$ cat src/rtl/alu_wb_stage.sv
// Execute-to-writeback stage behind the Gumnut ALU: captures ALU results,
// holds the {Z,C,N,V} condition codes, buffers register-file writes in a
// 2-entry skid queue and evaluates branch conditions.
// Optional build macro: ALU_FLAG_FWD_EN (br_taken sees next-state flags).
module alu_wb_stage #(
  parameter int unsigned DATA_W  = 8,
  parameter int unsigned RADDR_W = 3
) (
  input  logic               clk,
  input  logic               rst_n,
  input  logic               in_valid,
  output logic               in_ready,
  input  logic [DATA_W-1:0]  alu_c,
  input  logic               alu_cout,
  input  logic               alu_ov,
  input  logic               alu_neg,
  input  logic               alu_zero,
  input  logic [2:0]         alu_op,
  input  logic [RADDR_W-1:0] rd,
  input  logic               wr_en,
  input  logic               upd_flags,
  input  logic               flag_ld,
  input  logic [3:0]         flag_ld_val,
  output logic               out_valid,
  input  logic               out_ready,
  output logic [RADDR_W-1:0] rf_waddr,
  output logic [DATA_W-1:0]  rf_wdata,
  output logic [3:0]         flags,
  input  logic [1:0]         br_cond,
  input  logic               br_inv,
  output logic               br_taken,
  output logic [1:0]         occ
);

  localparam int unsigned OCC_W = 2;
  localparam int unsigned FL_W  = 4;

  // Queue storage: slot 0 is the head and drives the register-file port.
  logic [RADDR_W-1:0] head_addr, tail_addr;
  logic [DATA_W-1:0]  head_data, tail_data;
  logic [RADDR_W-1:0] nxt_head_addr, nxt_tail_addr;
  logic [DATA_W-1:0]  nxt_head_data, nxt_tail_data;
  logic [OCC_W-1:0]   nxt_occ;
  logic [FL_W-1:0]    nxt_flags;
  logic               accept, pop, enq;
  logic [1:0]         br_idx;
  logic [FL_W-1:0]    br_src;

  assign out_valid = (occ != OCC_W'(0));
  assign pop       = out_valid & out_ready;
  assign in_ready  = (occ != OCC_W'(2)) | pop;
  assign accept    = in_valid & in_ready;
  assign enq       = accept & wr_en;
  assign rf_waddr  = head_addr;
  assign rf_wdata  = head_data;

  // Next-state queue contents and occupancy for enqueue/pop combinations.
  always_comb begin
    nxt_occ       = occ;
    nxt_head_addr = head_addr;
    nxt_head_data = head_data;
    nxt_tail_addr = tail_addr;
    nxt_tail_data = tail_data;
    case ({enq, pop})
      2'b10: begin
        if (occ == OCC_W'(0)) begin
          nxt_head_addr = rd;
          nxt_head_data = alu_c;
        end else begin
          nxt_tail_addr = rd;
          nxt_tail_data = alu_c;
        end
        nxt_occ = occ + OCC_W'(1);
      end
      2'b01: begin
        nxt_head_addr = tail_addr;
        nxt_head_data = tail_data;
        nxt_occ       = occ - OCC_W'(1);
      end
      2'b11: begin
        if (occ == OCC_W'(1)) begin
          nxt_head_addr = rd;
          nxt_head_data = alu_c;
        end else begin
          nxt_head_addr = tail_addr;
          nxt_head_data = tail_data;
          nxt_tail_addr = rd;
          nxt_tail_data = alu_c;
        end
      end
      default: ;
    endcase
  end

  // Next-state condition codes; a context-restore load overrides the ALU update.
  always_comb begin
    nxt_flags = flags;
    if (accept && upd_flags) begin
      nxt_flags[3] = alu_zero;
      nxt_flags[2] = alu_cout;
      nxt_flags[1] = alu_neg;
      if (alu_op[2:1] == 2'b00) nxt_flags[0] = alu_ov;
    end
    if (flag_ld) nxt_flags = flag_ld_val;
  end

  // Queue and flag state registers.
  always_ff @(posedge clk or negedge rst_n) begin
    if (!rst_n) begin
      occ       <= '0;
      head_addr <= '0;
      head_data <= '0;
      tail_addr <= '0;
      tail_data <= '0;
      flags     <= '0;
    end else begin
      occ       <= nxt_occ;
      head_addr <= nxt_head_addr;
      head_data <= nxt_head_data;
      tail_addr <= nxt_tail_addr;
      tail_data <= nxt_tail_data;
      flags     <= nxt_flags;
    end
  end

  // Branch evaluation: br_cond 00..11 selects Z,C,N,V = bit 3..0.
  assign br_idx = ~br_cond;
`ifdef ALU_FLAG_FWD_EN
  assign br_src = nxt_flags;
`else
  assign br_src = flags;
`endif
  assign br_taken = br_src[br_idx] ^ br_inv;

endmodule

$ cat config.mk
export PLATFORM = ihp-sg13g2
export DESIGN_NAME = alu_wb_stage
export DESIGN_NICKNAME = d
export VERILOG_FILES = /design/src/rtl/alu_wb_stage.sv
export SDC_FILE = /design/constraint.sdc
export NUM_CORES = 1
export LEC_CHECK = 0
export BUFFER_PORTS_ARGS = -buffer_cell sg13g2_buf_2
export CELL_PAD_IN_SITES_DETAIL_PLACEMENT = 1
export CELL_PAD_IN_SITES_GLOBAL_PLACEMENT = 1
export CORE_ASPECT_RATIO = 0.75
export CORE_MARGIN = 20
export CORE_UTILIZATION = 44
export DETAILED_ROUTE_END_ITERATION = 10
export GPL_ROUTABILITY_DRIVEN = 0
export GPL_TIMING_DRIVEN = 0
export HOLD_SLACK_MARGIN = 0.02
export PLACE_DENSITY = 0.86
export SETUP_SLACK_MARGIN = 0.05
export SLEW_MARGIN = 20
export SYNTH_ARGS = -nofsm -noshare
export SYNTH_HDL_FRONTEND = slang
export SYNTH_SLANG_ARGS = --single-unit
$ cat constraint.sdc
create_clock -name clk -period 2.59 [get_ports clk]
set_clock_uncertainty 0.05 [all_clocks]
set_input_delay 0.518 -clock clk [delete_from_list [all_inputs] [get_ports clk]]
set_output_delay 0.518 -clock clk [all_outputs]
set_load 0.005 [all_outputs]
==> results.py, run 1 <==
metrics = {
    "run_status": {
        "status": "finished, final reports clean",
    },
    "cts": {
        "clock_latency_ns": 0.19,
        "clk_pin_slew_worst_paths_ns": 0.05,
        "cts.sinks": 28,
        "numCtsBuffers": 5,
        "clockBufferDepth": 2,
        "post-cts-setup-buffer-count": 0,
        "cts-htree-levels": 2,
        "cts_resized": 0,
        "tritoncts": "built",
        "cts_hold_buf": 0,
        "clockRootBuffer": "buf_4",
    },
    "worst_setup_path": {
        "cpMostUsedCell": "buf_2",
        "cpPeakStageDelay_ns": 0.23,
        "crit_family": "multiplexers",
        "cp-end-kind": "output pin",
        "critPathArrivalTime_ns": 0.99,
        "crit_chain": "buf_2 > mux4_1 > xor2_1 > buf_2",
        "worstPathMaxFanout": 1,
        "startpoint_type": "input pin",
        "path_class": "in -> out",
        "path_buf_inv": 2,
        "cpMaxStageDelayCell": "mux4_1",
        "critPathRequiredTime_ns": 2.02,
    },
    "timing": {
        "drv_fanout": 0,
        "hold_viol_final": 0,
        "worst_pin_slew_ns": 0.265,
        "min_period_over_period": 0.603,
        "fmax_mhz": 640,
        "slew_viol_final": 0,
        "holdWs_ns": 0.272,
        "period_minus_slack_ns": 1.56,
        "fin_setup_tns_ns": 0,
        "rsz0062_at_grt": "no",
        "slew_headroom": 0.894,
        "setup_viol": 0,
    },
    "layout": {
        "area_growth_pct": 24.1,
        "finish.instance_area_mm2": 0.00308,
        "fillers": 321,
        "mostFrequentLayoutCells": "buf_2, mux2_1, dfrbpq_1",
        "multi_input_area_mm2": 0.00105,
        "layout.nets": 200,
        "n_antenna_cell": 0,
        "final_common_cell": "buf_2",
        "regArea_mm2": 0.00137,
        "drive_gt1_frac": 0.367,
    },
    "placement": {
        "placedInstanceArea_mm2": 0.00301,
        "portBuffers": 50,
        "dp_hpwl_um": 4550,
    },
    "global_route": {
        "top_usage_layer": "Metal2",
        "metal2_usage": 0.163,
        "grt_overflow_total": 0,
        "grt_usage": 0.0579,
        "grt_use_metal4": 0,
        "grt_pass1_wl_um": 8230,
        "gr-usage-metal3": 0.0797,
        "first_global_vias": 1149,
        "antenna_found_initial": 0,
        "grt_max_degree": 9,
    },
    "run": {
        "drv_cap": 0,
    },
    "die": {
        "die_x_um": 127,
        "start_util": 0.475,
        "core_mm2": 0.00523,
        "rows": 16,
        "tap_cells": 0,
        "ioPinCount": 52,
        "die_area_mm2": 0.0133,
        "die_h_um": 105,
    },
    "logic_synthesis": {
        "synth-seq-cells": 28,
        "syn-num-nets": 133,
        "syn-cell-area_mm2": 0.00248,
        "yosysWarnings": 1,
        "syn_area_per_cell_um2": 24.6,
        "ys_seq_area_frac": 0.552,
        "netlist_instances": 101,
        "yosysUniqueCellTypes": 20,
    },
    "routing": {
        "wl_metal3_um": 2010,
        "drt_pre_antenna_iters": 4,
        "via_per_inst": 5.73,
        "ant_nets": 0,
        "vias": 951,
        "drt_iter0_markers": 26,
        "drc": 0,
        "wl_metal4_um": 18,
        "metal2Wirelength_um": 3390,
        "wl_per_cell_um": 32.7,
        "wl_um": 5420,
    },
    "power_and_ir_drop": {
        "ir_drop_v": 0.00123,
        "power_mw": 1.26,
        "power_leakage_nw": 140,
        "p_per_area_mw_per_mm2": 409,
    },
    "hold_path": {
        "hold_class": "reg -> reg",
    },
}
-- per-stage QoR --
stage / cells / utilization / setup WS, ns
CTS: 166 / 0.590 / 1.02
floorplan: 101 / - / 1.20
finish: 166 / 0.590 / 1.03
global route: 166 / 0.590 / 1.01
detailed placement: 161 / 0.576 / 0.909
global placement: 151 / 0.562 / 1.04
-- flip-flops by register name (all words and copies together) (netlist names) --
name	cells
flags	4
occ	2
rf_waddr	3
rf_wdata	8
tail_addr	3
tail_data	8
-- kinds of logic (layout without fill, tap and decap cells) --
group,count (synthesis),in the layout,share of synthesized area
muxes,43,43,0.323
DFF,28,28,0.552
and+or+nand+nor,19,19,0.0643
buffers and inverters,4,69,0.0270
AOI/OAI and AO/OA,6,6,0.0278
xor gates and xnor gates,1,1,0.00584
-- report_power, final --
part	total, mW	switching [mW]	internal (mW)
logic	0.270	0.0942	0.176
clock network	0.160	0.0886	0.0715
registers	0.829	0.0501	0.779
total	1.26	0.233	1.03
-- synthesized netlist by cell type --
| master | instances | area share |
|---|---|---|
| mux2_1 | 41 | 0.30 |
| mux2_2 | 1 | 0.0080 |
| a21oi_2 | 2 | 0.012 |
| a21oi_1 | 1 | 0.0037 |
| xor2_1 | 1 | 0.0058 |
| nand3_1 | 1 | 0.0037 |
| nor2_1 | 3 | 0.0088 |
| nand3b_1 | 1 | 0.0051 |
| mux4_1 | 1 | 0.015 |
| or2_1 | 1 | 0.0037 |
| dfrbpq_1 | 28 | 0.55 |
| nor2b_1 | 2 | 0.0073 |
| and2_1 | 3 | 0.011 |
| buf_8 | 2 | 0.019 |
| inv_1 | 1 | 0.0022 |
| a21o_1 | 1 | 0.0051 |
| nand2_1 | 7 | 0.020 |
| buf_4 | 1 | 0.0058 |
| nand4_1 | 1 | 0.0044 |
| o21ai_1 | 2 | 0.0073 |
-- routing by layer --
| layer | up-vias | part of all wire |
|---|---|---|
| Metal5 | - | 0 |
| Metal4 | 0 | 0.0033 |
| Metal3 | 2 | 0.37 |
| Metal2 | 431 | 0.62 |
| Metal1 | 518 | - |
-- worst reg2reg max path, stage by stage, from the launching register on --
cell and delay, ns:
dfrbpq_1 0.19, buf_1 0.14, and2_1 0.13, o21ai_1 0.16
buf_4 0.15, buf_1 0.24, mux2_1 0.23
-- layout make-up --
type / count / area share
plain buffers: 3 / 0.0200
clock buffers: 5 / 0.0235
repair buffers: 60 / 0.171
multi-input cells: 69 / 0.339
flip-flops and latches: 28 / 0.445
inverters: 1 / 0.00177
-- worst paths after layout --
check / startpoint / end / slack, ns / cells after the start
max: br_cond[0] / br_taken / 1.03 / 4
min: rf_wdata[0] / rf_wdata[0] / 0.27 / 1
max reg2reg: occ[1] / tail_data[4] / 1.18 / 6
min reg2reg: rf_wdata[0] / rf_wdata[0] / 0.27 / 1
max in group asynchronous: rst_n / rf_wdata[1] / 1.65 / 3
min in group asynchronous: rst_n / tail_data[3] / 0.72 / 3
No activity file was read; power rests on OpenSTA's default activity.
==> run 2, diff against run 1 <==
- ABC_AREA: default -> 1
- CORE_UTILIZATION: 44 -> 39
- PLACE_DENSITY: 0.86 -> 0.81
- clock period: 2.59 -> 1.6 ns (I/O delays scaled with it)
==> run 2 against run 1 <==
Net effect: cell area rose by 9.5%; non-clock buffer count increased by 8; critical path type is now reg -> reg; clock power grew 59%; highest routed layer is now Metal3.
==> results.py, run 2 <==
metrics = {
    "worst_setup_path": {
        "critPathArrivalTime_ns": 1.30,
        "startpoint_type": "register",
        "crit_chain": "nor2_2 > nand2_2 > nand3_1 > nand2_2 > nand2_2 > buf_8 > buf_1 > nand2_2 > nand3_1 > nand2_1",
        "cp-end-kind": "register",
        "cpPeakStageDelay_ns": 0.22,
        "reg2regPathDepth": 10,
        "path_class": "reg -> reg",
        "cpMostUsedCell": "nand2_2",
        "ff2ff_setup_slack_ns": 0.33,
        "cpMaxStageDelayCell": "dfrbpq_1",
        "worstPathMaxFanout": 8,
        "critPathRequiredTime_ns": 1.63,
    },
    "logic_synthesis": {
        "synth_area_leaders": "dfrbpq_1, nand2_1, nand3_1",
        "synth-seq-cells": 28,
        "synthMuxAreaShare": 0,
        "yosysUniqueCellTypes": 24,
        "synth-simple-area-share": 0.287,
        "synth_comb_area_leader": "simple AND/OR/NAND/NOR gates",
        "netlist_instances": 189,
        "yosysWarnings": 1,
        "synth_largest_area_cell": "dfrbpq_1",
        "syn-cell-area_mm2": 0.00277,
        "synth.most_common_cell": "nand2_1",
        "netlist.area_leader.share": 0.496,
        "synthXorXnorAreaFrac": 0.0157,
        "syn_area_per_cell_um2": 14.6,
        "synth_compound_area_frac": 0.0925,
        "ys_seq_area_frac": 0.496,
        "syn-num-nets": 221,
        "synthTopCellsByCount": "nand2_1, dfrbpq_1, inv_1",
        "ys.flop_type": "dfrbpq_1",
    },
    "layout": {
        "final_common_cell": "buf_2",
        "layout.nets": 290,
        "drive_gt1_frac": 0.316,
        "n_antenna_cell": 0,
        "finalNonFillerCells": 256,
        "mostFrequentLayoutCells": "buf_2, nand2_1, inv_1, dfrbpq_1, nand3_1",
        "fillers": 482,
        "area_growth_pct": 22.1,
    },
    "global_route": {
        "grt_pass1_wl_um": 9670,
        "first_global_vias": 1505,
        "grt_usage": 0.0559,
        "antenna_found_initial": 0,
        "grt_overflow_total": 0,
        "grt_max_degree": 9,
    },
    "cts": {
        "clock_latency_ns": 0.19,
        "clk_pin_slew_worst_paths_ns": 0.05,
        "clockRootBuffer": "buf_4",
        "clockBufferDepth": 2,
        "cts.sinks": 28,
        "cts_resized": 0,
        "numCtsBuffers": 5,
        "post-cts-setup-buffer-count": 0,
        "cts-htree-levels": 2,
        "cts_hold_buf": 0,
        "tritoncts": "built",
    },
    "run_status": {
        "status": "finished, final reports clean",
    },
    "run": {
        "drv_cap": 0,
    },
    "timing": {
        "slew_headroom": 0.893,
        "period_minus_slack_ns": 1.27,
        "min_period_over_period": 0.791,
        "worst_pin_slew_ns": 0.267,
        "rsz0062_at_grt": "no",
        "hold_viol_final": 0,
        "holdWs_ns": 0.244,
        "layout_setup_ws_ns": 0.334,
        "fmax_mhz": 790,
        "setup_viol": 0,
        "drv_fanout": 0,
        "slew_viol_final": 0,
        "fin_setup_tns_ns": 0,
    },
    "die": {
        "rows": 18,
        "tap_cells": 0,
        "core_mm2": 0.00660,
        "ioPinCount": 52,
        "die_h_um": 113,
        "die_x_um": 137,
        "start_util": 0.419,
        "die_area_mm2": 0.0155,
    },
    "power_and_ir_drop": {
        "ir_drop_v": 0.0103,
        "power_leakage_nw": 195,
        "p_per_area_mw_per_mm2": 759,
        "power_mw": 2.56,
    },
    "routing": {
        "wl_um": 6020,
        "drt_pre_antenna_iters": 4,
        "drt_iter0_markers": 51,
        "via_per_inst": 5.14,
        "drc": 0,
        "ant_nets": 0,
        "vias": 1316,
        "wl_metal3_um": 2660,
        "wl_per_cell_um": 23.5,
        "metal2Wirelength_um": 3350,
        "wl_metal4_um": 0,
    },
    "placement": {
        "dp_hpwl_um": 5050,
        "dp.cells": 251,
        "portBuffers": 49,
        "post-place-ws_ns": 0.126,
    },
    "hold_path": {
        "holdPathStages": 2,
        "hold_class": "reg -> reg",
    },
}
-- run 2: cell count changes after synthesis, moves of 2 or more --
cell and change:
mux2_1 -41, nand3_1 +24, o21ai_1 +15, inv_2 +2
nand2_2 +16, xnor2_1 +3, a21oi_1 +6, buf_2 +3
inv_1 +27, nor2_1 +2, and2_1 -2, nand2_1 +29
nand2b_1 +5
-- run 2: worst paths after layout --
| path | start | end |
|---|---|---|
| max | occ[0] | rf_wdata[0] |
| min | tail_data[2] | tail_data[2] |
| max reg2reg | occ[0] | rf_wdata[0] |
| min reg2reg | tail_data[2] | tail_data[2] |
| max in group asynchronous | rst_n | occ[0] |
| min in group asynchronous | rst_n | tail_data[0] |
-- run 2: kinds of logic (layout without fill, tap and decap cells) --
family / count (synthesis) / count (layout)
flip-flops: 28 / 28
AO/OA/AOI/OAI: 27 / 27
AND/OR/NAND/NOR: 92 / 92
XOR/XNOR: 3 / 3
buffers and inverters: 39 / 106
-- run 2: area by class of cell --
cell class              count  area (um^2)  share of cell area
plain buffers               9          134              0.0398
flip-flops and latches     28         1370               0.406
clock buffers               5         72.6              0.0215
repair buffers             62          539               0.160
multi-input cells         122         1090               0.323
inverters                  30          167              0.0494
-- run 2: metal layers --
metal	track usage	vias to the layer above	part of all wire
Metal3	0.0902	0	0.44
Metal5	0	-	0
Metal4	0	0	0
Metal2	0.141	567	0.56
Metal1	-	749	-
-- run 2: through the flow --
step	area (um^2)	util
floorplan	2770	-
global placement	3210	0.487
detailed placement	3300	0.501
CTS	3380	0.512
global route	3380	0.512
finish	3380	0.512
-- run 2: power by group --
| part | internal [mW] | total (mW) | switching (mW) |
|---|---|---|---|
| Sequential | 1.37 | 1.48 | 0.108 |
| Clock | 0.116 | 0.255 | 0.139 |
| Combinational | 0.389 | 0.829 | 0.440 |
| Total | 1.87 | 2.56 | 0.687 |
-- run 2: worst max-delay path: cells and delay by family, from the launching register on --
kind                   cells  cell delay [ns]
and+or+nand+nor            8             0.60
buffers and inverters      2             0.29
DFF                        1             0.22
==> run 3, diff against run 2 <==
- clock period: 1.6 -> 1.3 ns (I/O delays scaled with it)
==> run 3 against run 2 <==
Net effect: via count is 0.30% higher; sequential share of layout area decreased by 0.26 points; utilization rose by 0.33 points; critical endpoint unchanged; first-iteration DRC count fell by 12%; fmax increased by 12%; sequential power up 23%; count of clock-buffer cells in the layout stayed put; cell area rose by 0.64%; total power is 24% higher; combinational power rose by 25%; die area stayed put; worst setup slack worse by 0.16 ns.
==> results.py, run 3 (synthesized netlist as in run 2, its figures left out) <==
metrics = {
    "cts": {
        "cts.sinks": 28,
        "cts-htree-levels": 2,
        "clk_pin_slew_worst_paths_ns": 0.05,
        "tritoncts": "built",
        "numCtsBuffers": 5,
        "clockRootBuffer": "buf_4",
        "clock_latency_ns": 0.20,
        "clockBufferDepth": 2,
    },
    "layout": {
        "finish.instance_area_mm2": 0.00340,
        "n_antenna_cell": 0,
        "area_growth_pct": 22.9,
        "drive_gt1_frac": 0.335,
        "final_common_cell": "buf_2",
        "mostFrequentLayoutCells": "buf_2, nand2_1, inv_1, dfrbpq_1, nand3_1",
        "layout.nets": 291,
        "finalNonFillerCells": 257,
    },
    "routing": {
        "drc": 0,
        "drt_iter0_markers": 45,
        "wl_per_cell_um": 23.7,
        "wl_um": 6100,
        "vias": 1320,
        "ant_nets": 0,
        "via_per_inst": 5.14,
        "drt_pre_antenna_iters": 4,
    },
    "power_and_ir_drop": {
        "internal_power_mw": 2.32,
        "power_mw": 3.18,
        "seqPwrFrac": 0.573,
        "ir_drop_v": 0.00872,
        "p_per_area_mw_per_mm2": 934,
        "switchingPower_mw": 0.853,
        "p_sw_frac": 0.269,
        "power_leakage_nw": 193,
        "clkPwrFrac": 0.100,
        "pwr-share-comb": 0.328,
    },
    "placement": {
        "placedInstanceArea_mm2": 0.00330,
        "portBuffers": 49,
        "dp.cells": 251,
        "dp_hpwl_um": 5050,
    },
    "die": {
        "core_mm2": 0.00660,
        "die_h_um": 113,
        "ioPinCount": 52,
        "rows": 18,
        "tap_cells": 0,
        "die_area_mm2": 0.0155,
        "start_util": 0.419,
        "die_x_um": 137,
    },
    "timing": {
        "rsz0062_at_grt": "no",
        "slew_headroom": 0.903,
        "period_minus_slack_ns": 1.13,
        "holdWs_ns": 0.203,
        "drv_fanout": 0,
        "hold_viol_final": 0,
        "setup_viol": 0,
        "min_period_over_period": 0.867,
        "fmax_mhz": 887,
        "worst_pin_slew_ns": 0.243,
        "slew_viol_final": 0,
    },
    "worst_setup_path": {
        "cp-end-kind": "register",
        "startpoint": "occ[1]",
        "ff2ff_setup_slack_ns": 0.17,
        "critPathRequiredTime_ns": 1.33,
        "reg2reg_from": "occ[1]",
        "path_class": "reg -> reg",
        "critPathArrivalTime_ns": 1.16,
        "reg2regPathDepth": 8,
        "worstPathMaxFanout": 8,
        "r2r-end": "rf_wdata[0]",
        "crit_family": "buffers and inverters",
        "startpoint_type": "register",
        "path_buf_inv": 4,
        "crit_chain": "inv_2 > a21oi_2 > inv_1 > nand2_2 > buf_8 > buf_1 > nand3_1 > nand2_1",
        "cpMaxStageDelayCell": "dfrbpq_1",
        "cpPeakStageDelay_ns": 0.23,
    },
    "hold_path": {
        "min_to": "tail_data[2]",
        "holdPathStages": 3,
        "min_from": "alu_c[2]",
        "hold_class": "in -> reg",
    },
    "global_route": {
        "first_global_vias": 1505,
        "grt_pass1_wl_um": 9670,
        "grt_usage": 0.0559,
        "grt_max_degree": 9,
        "grt_overflow_total": 0,
        "antenna_found_initial": 0,
    },
    "run": {
        "drv_cap": 0,
    },
    "run_status": {
        "status": "finished, final reports clean",
    },
}
## run 3: changes by cell type in the layout (fill, tap and decap cells not counted)
cell | before | now
buf_4 | 6 | 7
buf_2 | 52 | 56
buf_1 | 14 | 10
## run 3: power groups by stage
stage               Sequential [mW]  Combinational (mW)  Clock, mW
global route                   1.85                1.18      0.354
detailed placement             1.84                1.04          0
finish                         1.82                1.04      0.317
floorplan                      1.81               0.634          0
global placement               1.83               0.968          0
CTS                            1.82                1.05      0.326
## run 3: worst max-delay path by stage
stage,end,slack (ns),cells past startpoint
detailed placement,rf_wdata[0],-0.11,11
floorplan,rf_waddr[2],0.33,9
finish,rf_wdata[0],0.17,8
global route,rf_wdata[3],0.06,8
CTS,rf_wdata[0],0.08,10
global placement,rf_waddr[2],0.1,10
## run 3: final cells by class
class	count	area [um^2]
clock buffers	5	72.6
multi-input cells	122	1090
repair buffers	63	561
flip-flops and latches	28	1370
plain buffers	9	134
fillers	484	3200
inverters	30	167
## run 3: repair_timing
| action | 4_1_cts | 5_1_grt |
|---|---|---|
| hold buffers | 0 | 0 |
| resized for setup | 1 | 5 |
| setup buffers | 0 | 1 |
| setup endpoints to repair | 8 | 16 |
| cloned | 0 | 0 |
## run 3: per-stage QoR
| step | setup WS, ns | TNS, ns | utilization |
|---|---|---|---|
| 3_3_place_gp | 0.0982 | 0 | 0.487 |
| 4_1_cts | 0.0806 | 0 | 0.512 |
| 6_report | 0.173 | 0 | 0.515 |
| 2_1_floorplan | 0.325 | 0 | - |
| 3_5_place_dp | -0.114 | -0.842 | 0.501 |
| 5_1_grt | 0.0596 | 0 | 0.515 |
## run 3: tightest hold or removal path: stages
cell	delay, ns
buf_2	0.06
inv_1	0.04
o21ai_1	0.06
## run 3: per-layer routing
| metal | wire length, um | track usage |
|---|---|---|
| Metal5 | 0 | 0 |
| Metal4 | 7 | 0 |
| Metal3 | 2690 | 0.0902 |
| Metal2 | 3400 | 0.141 |
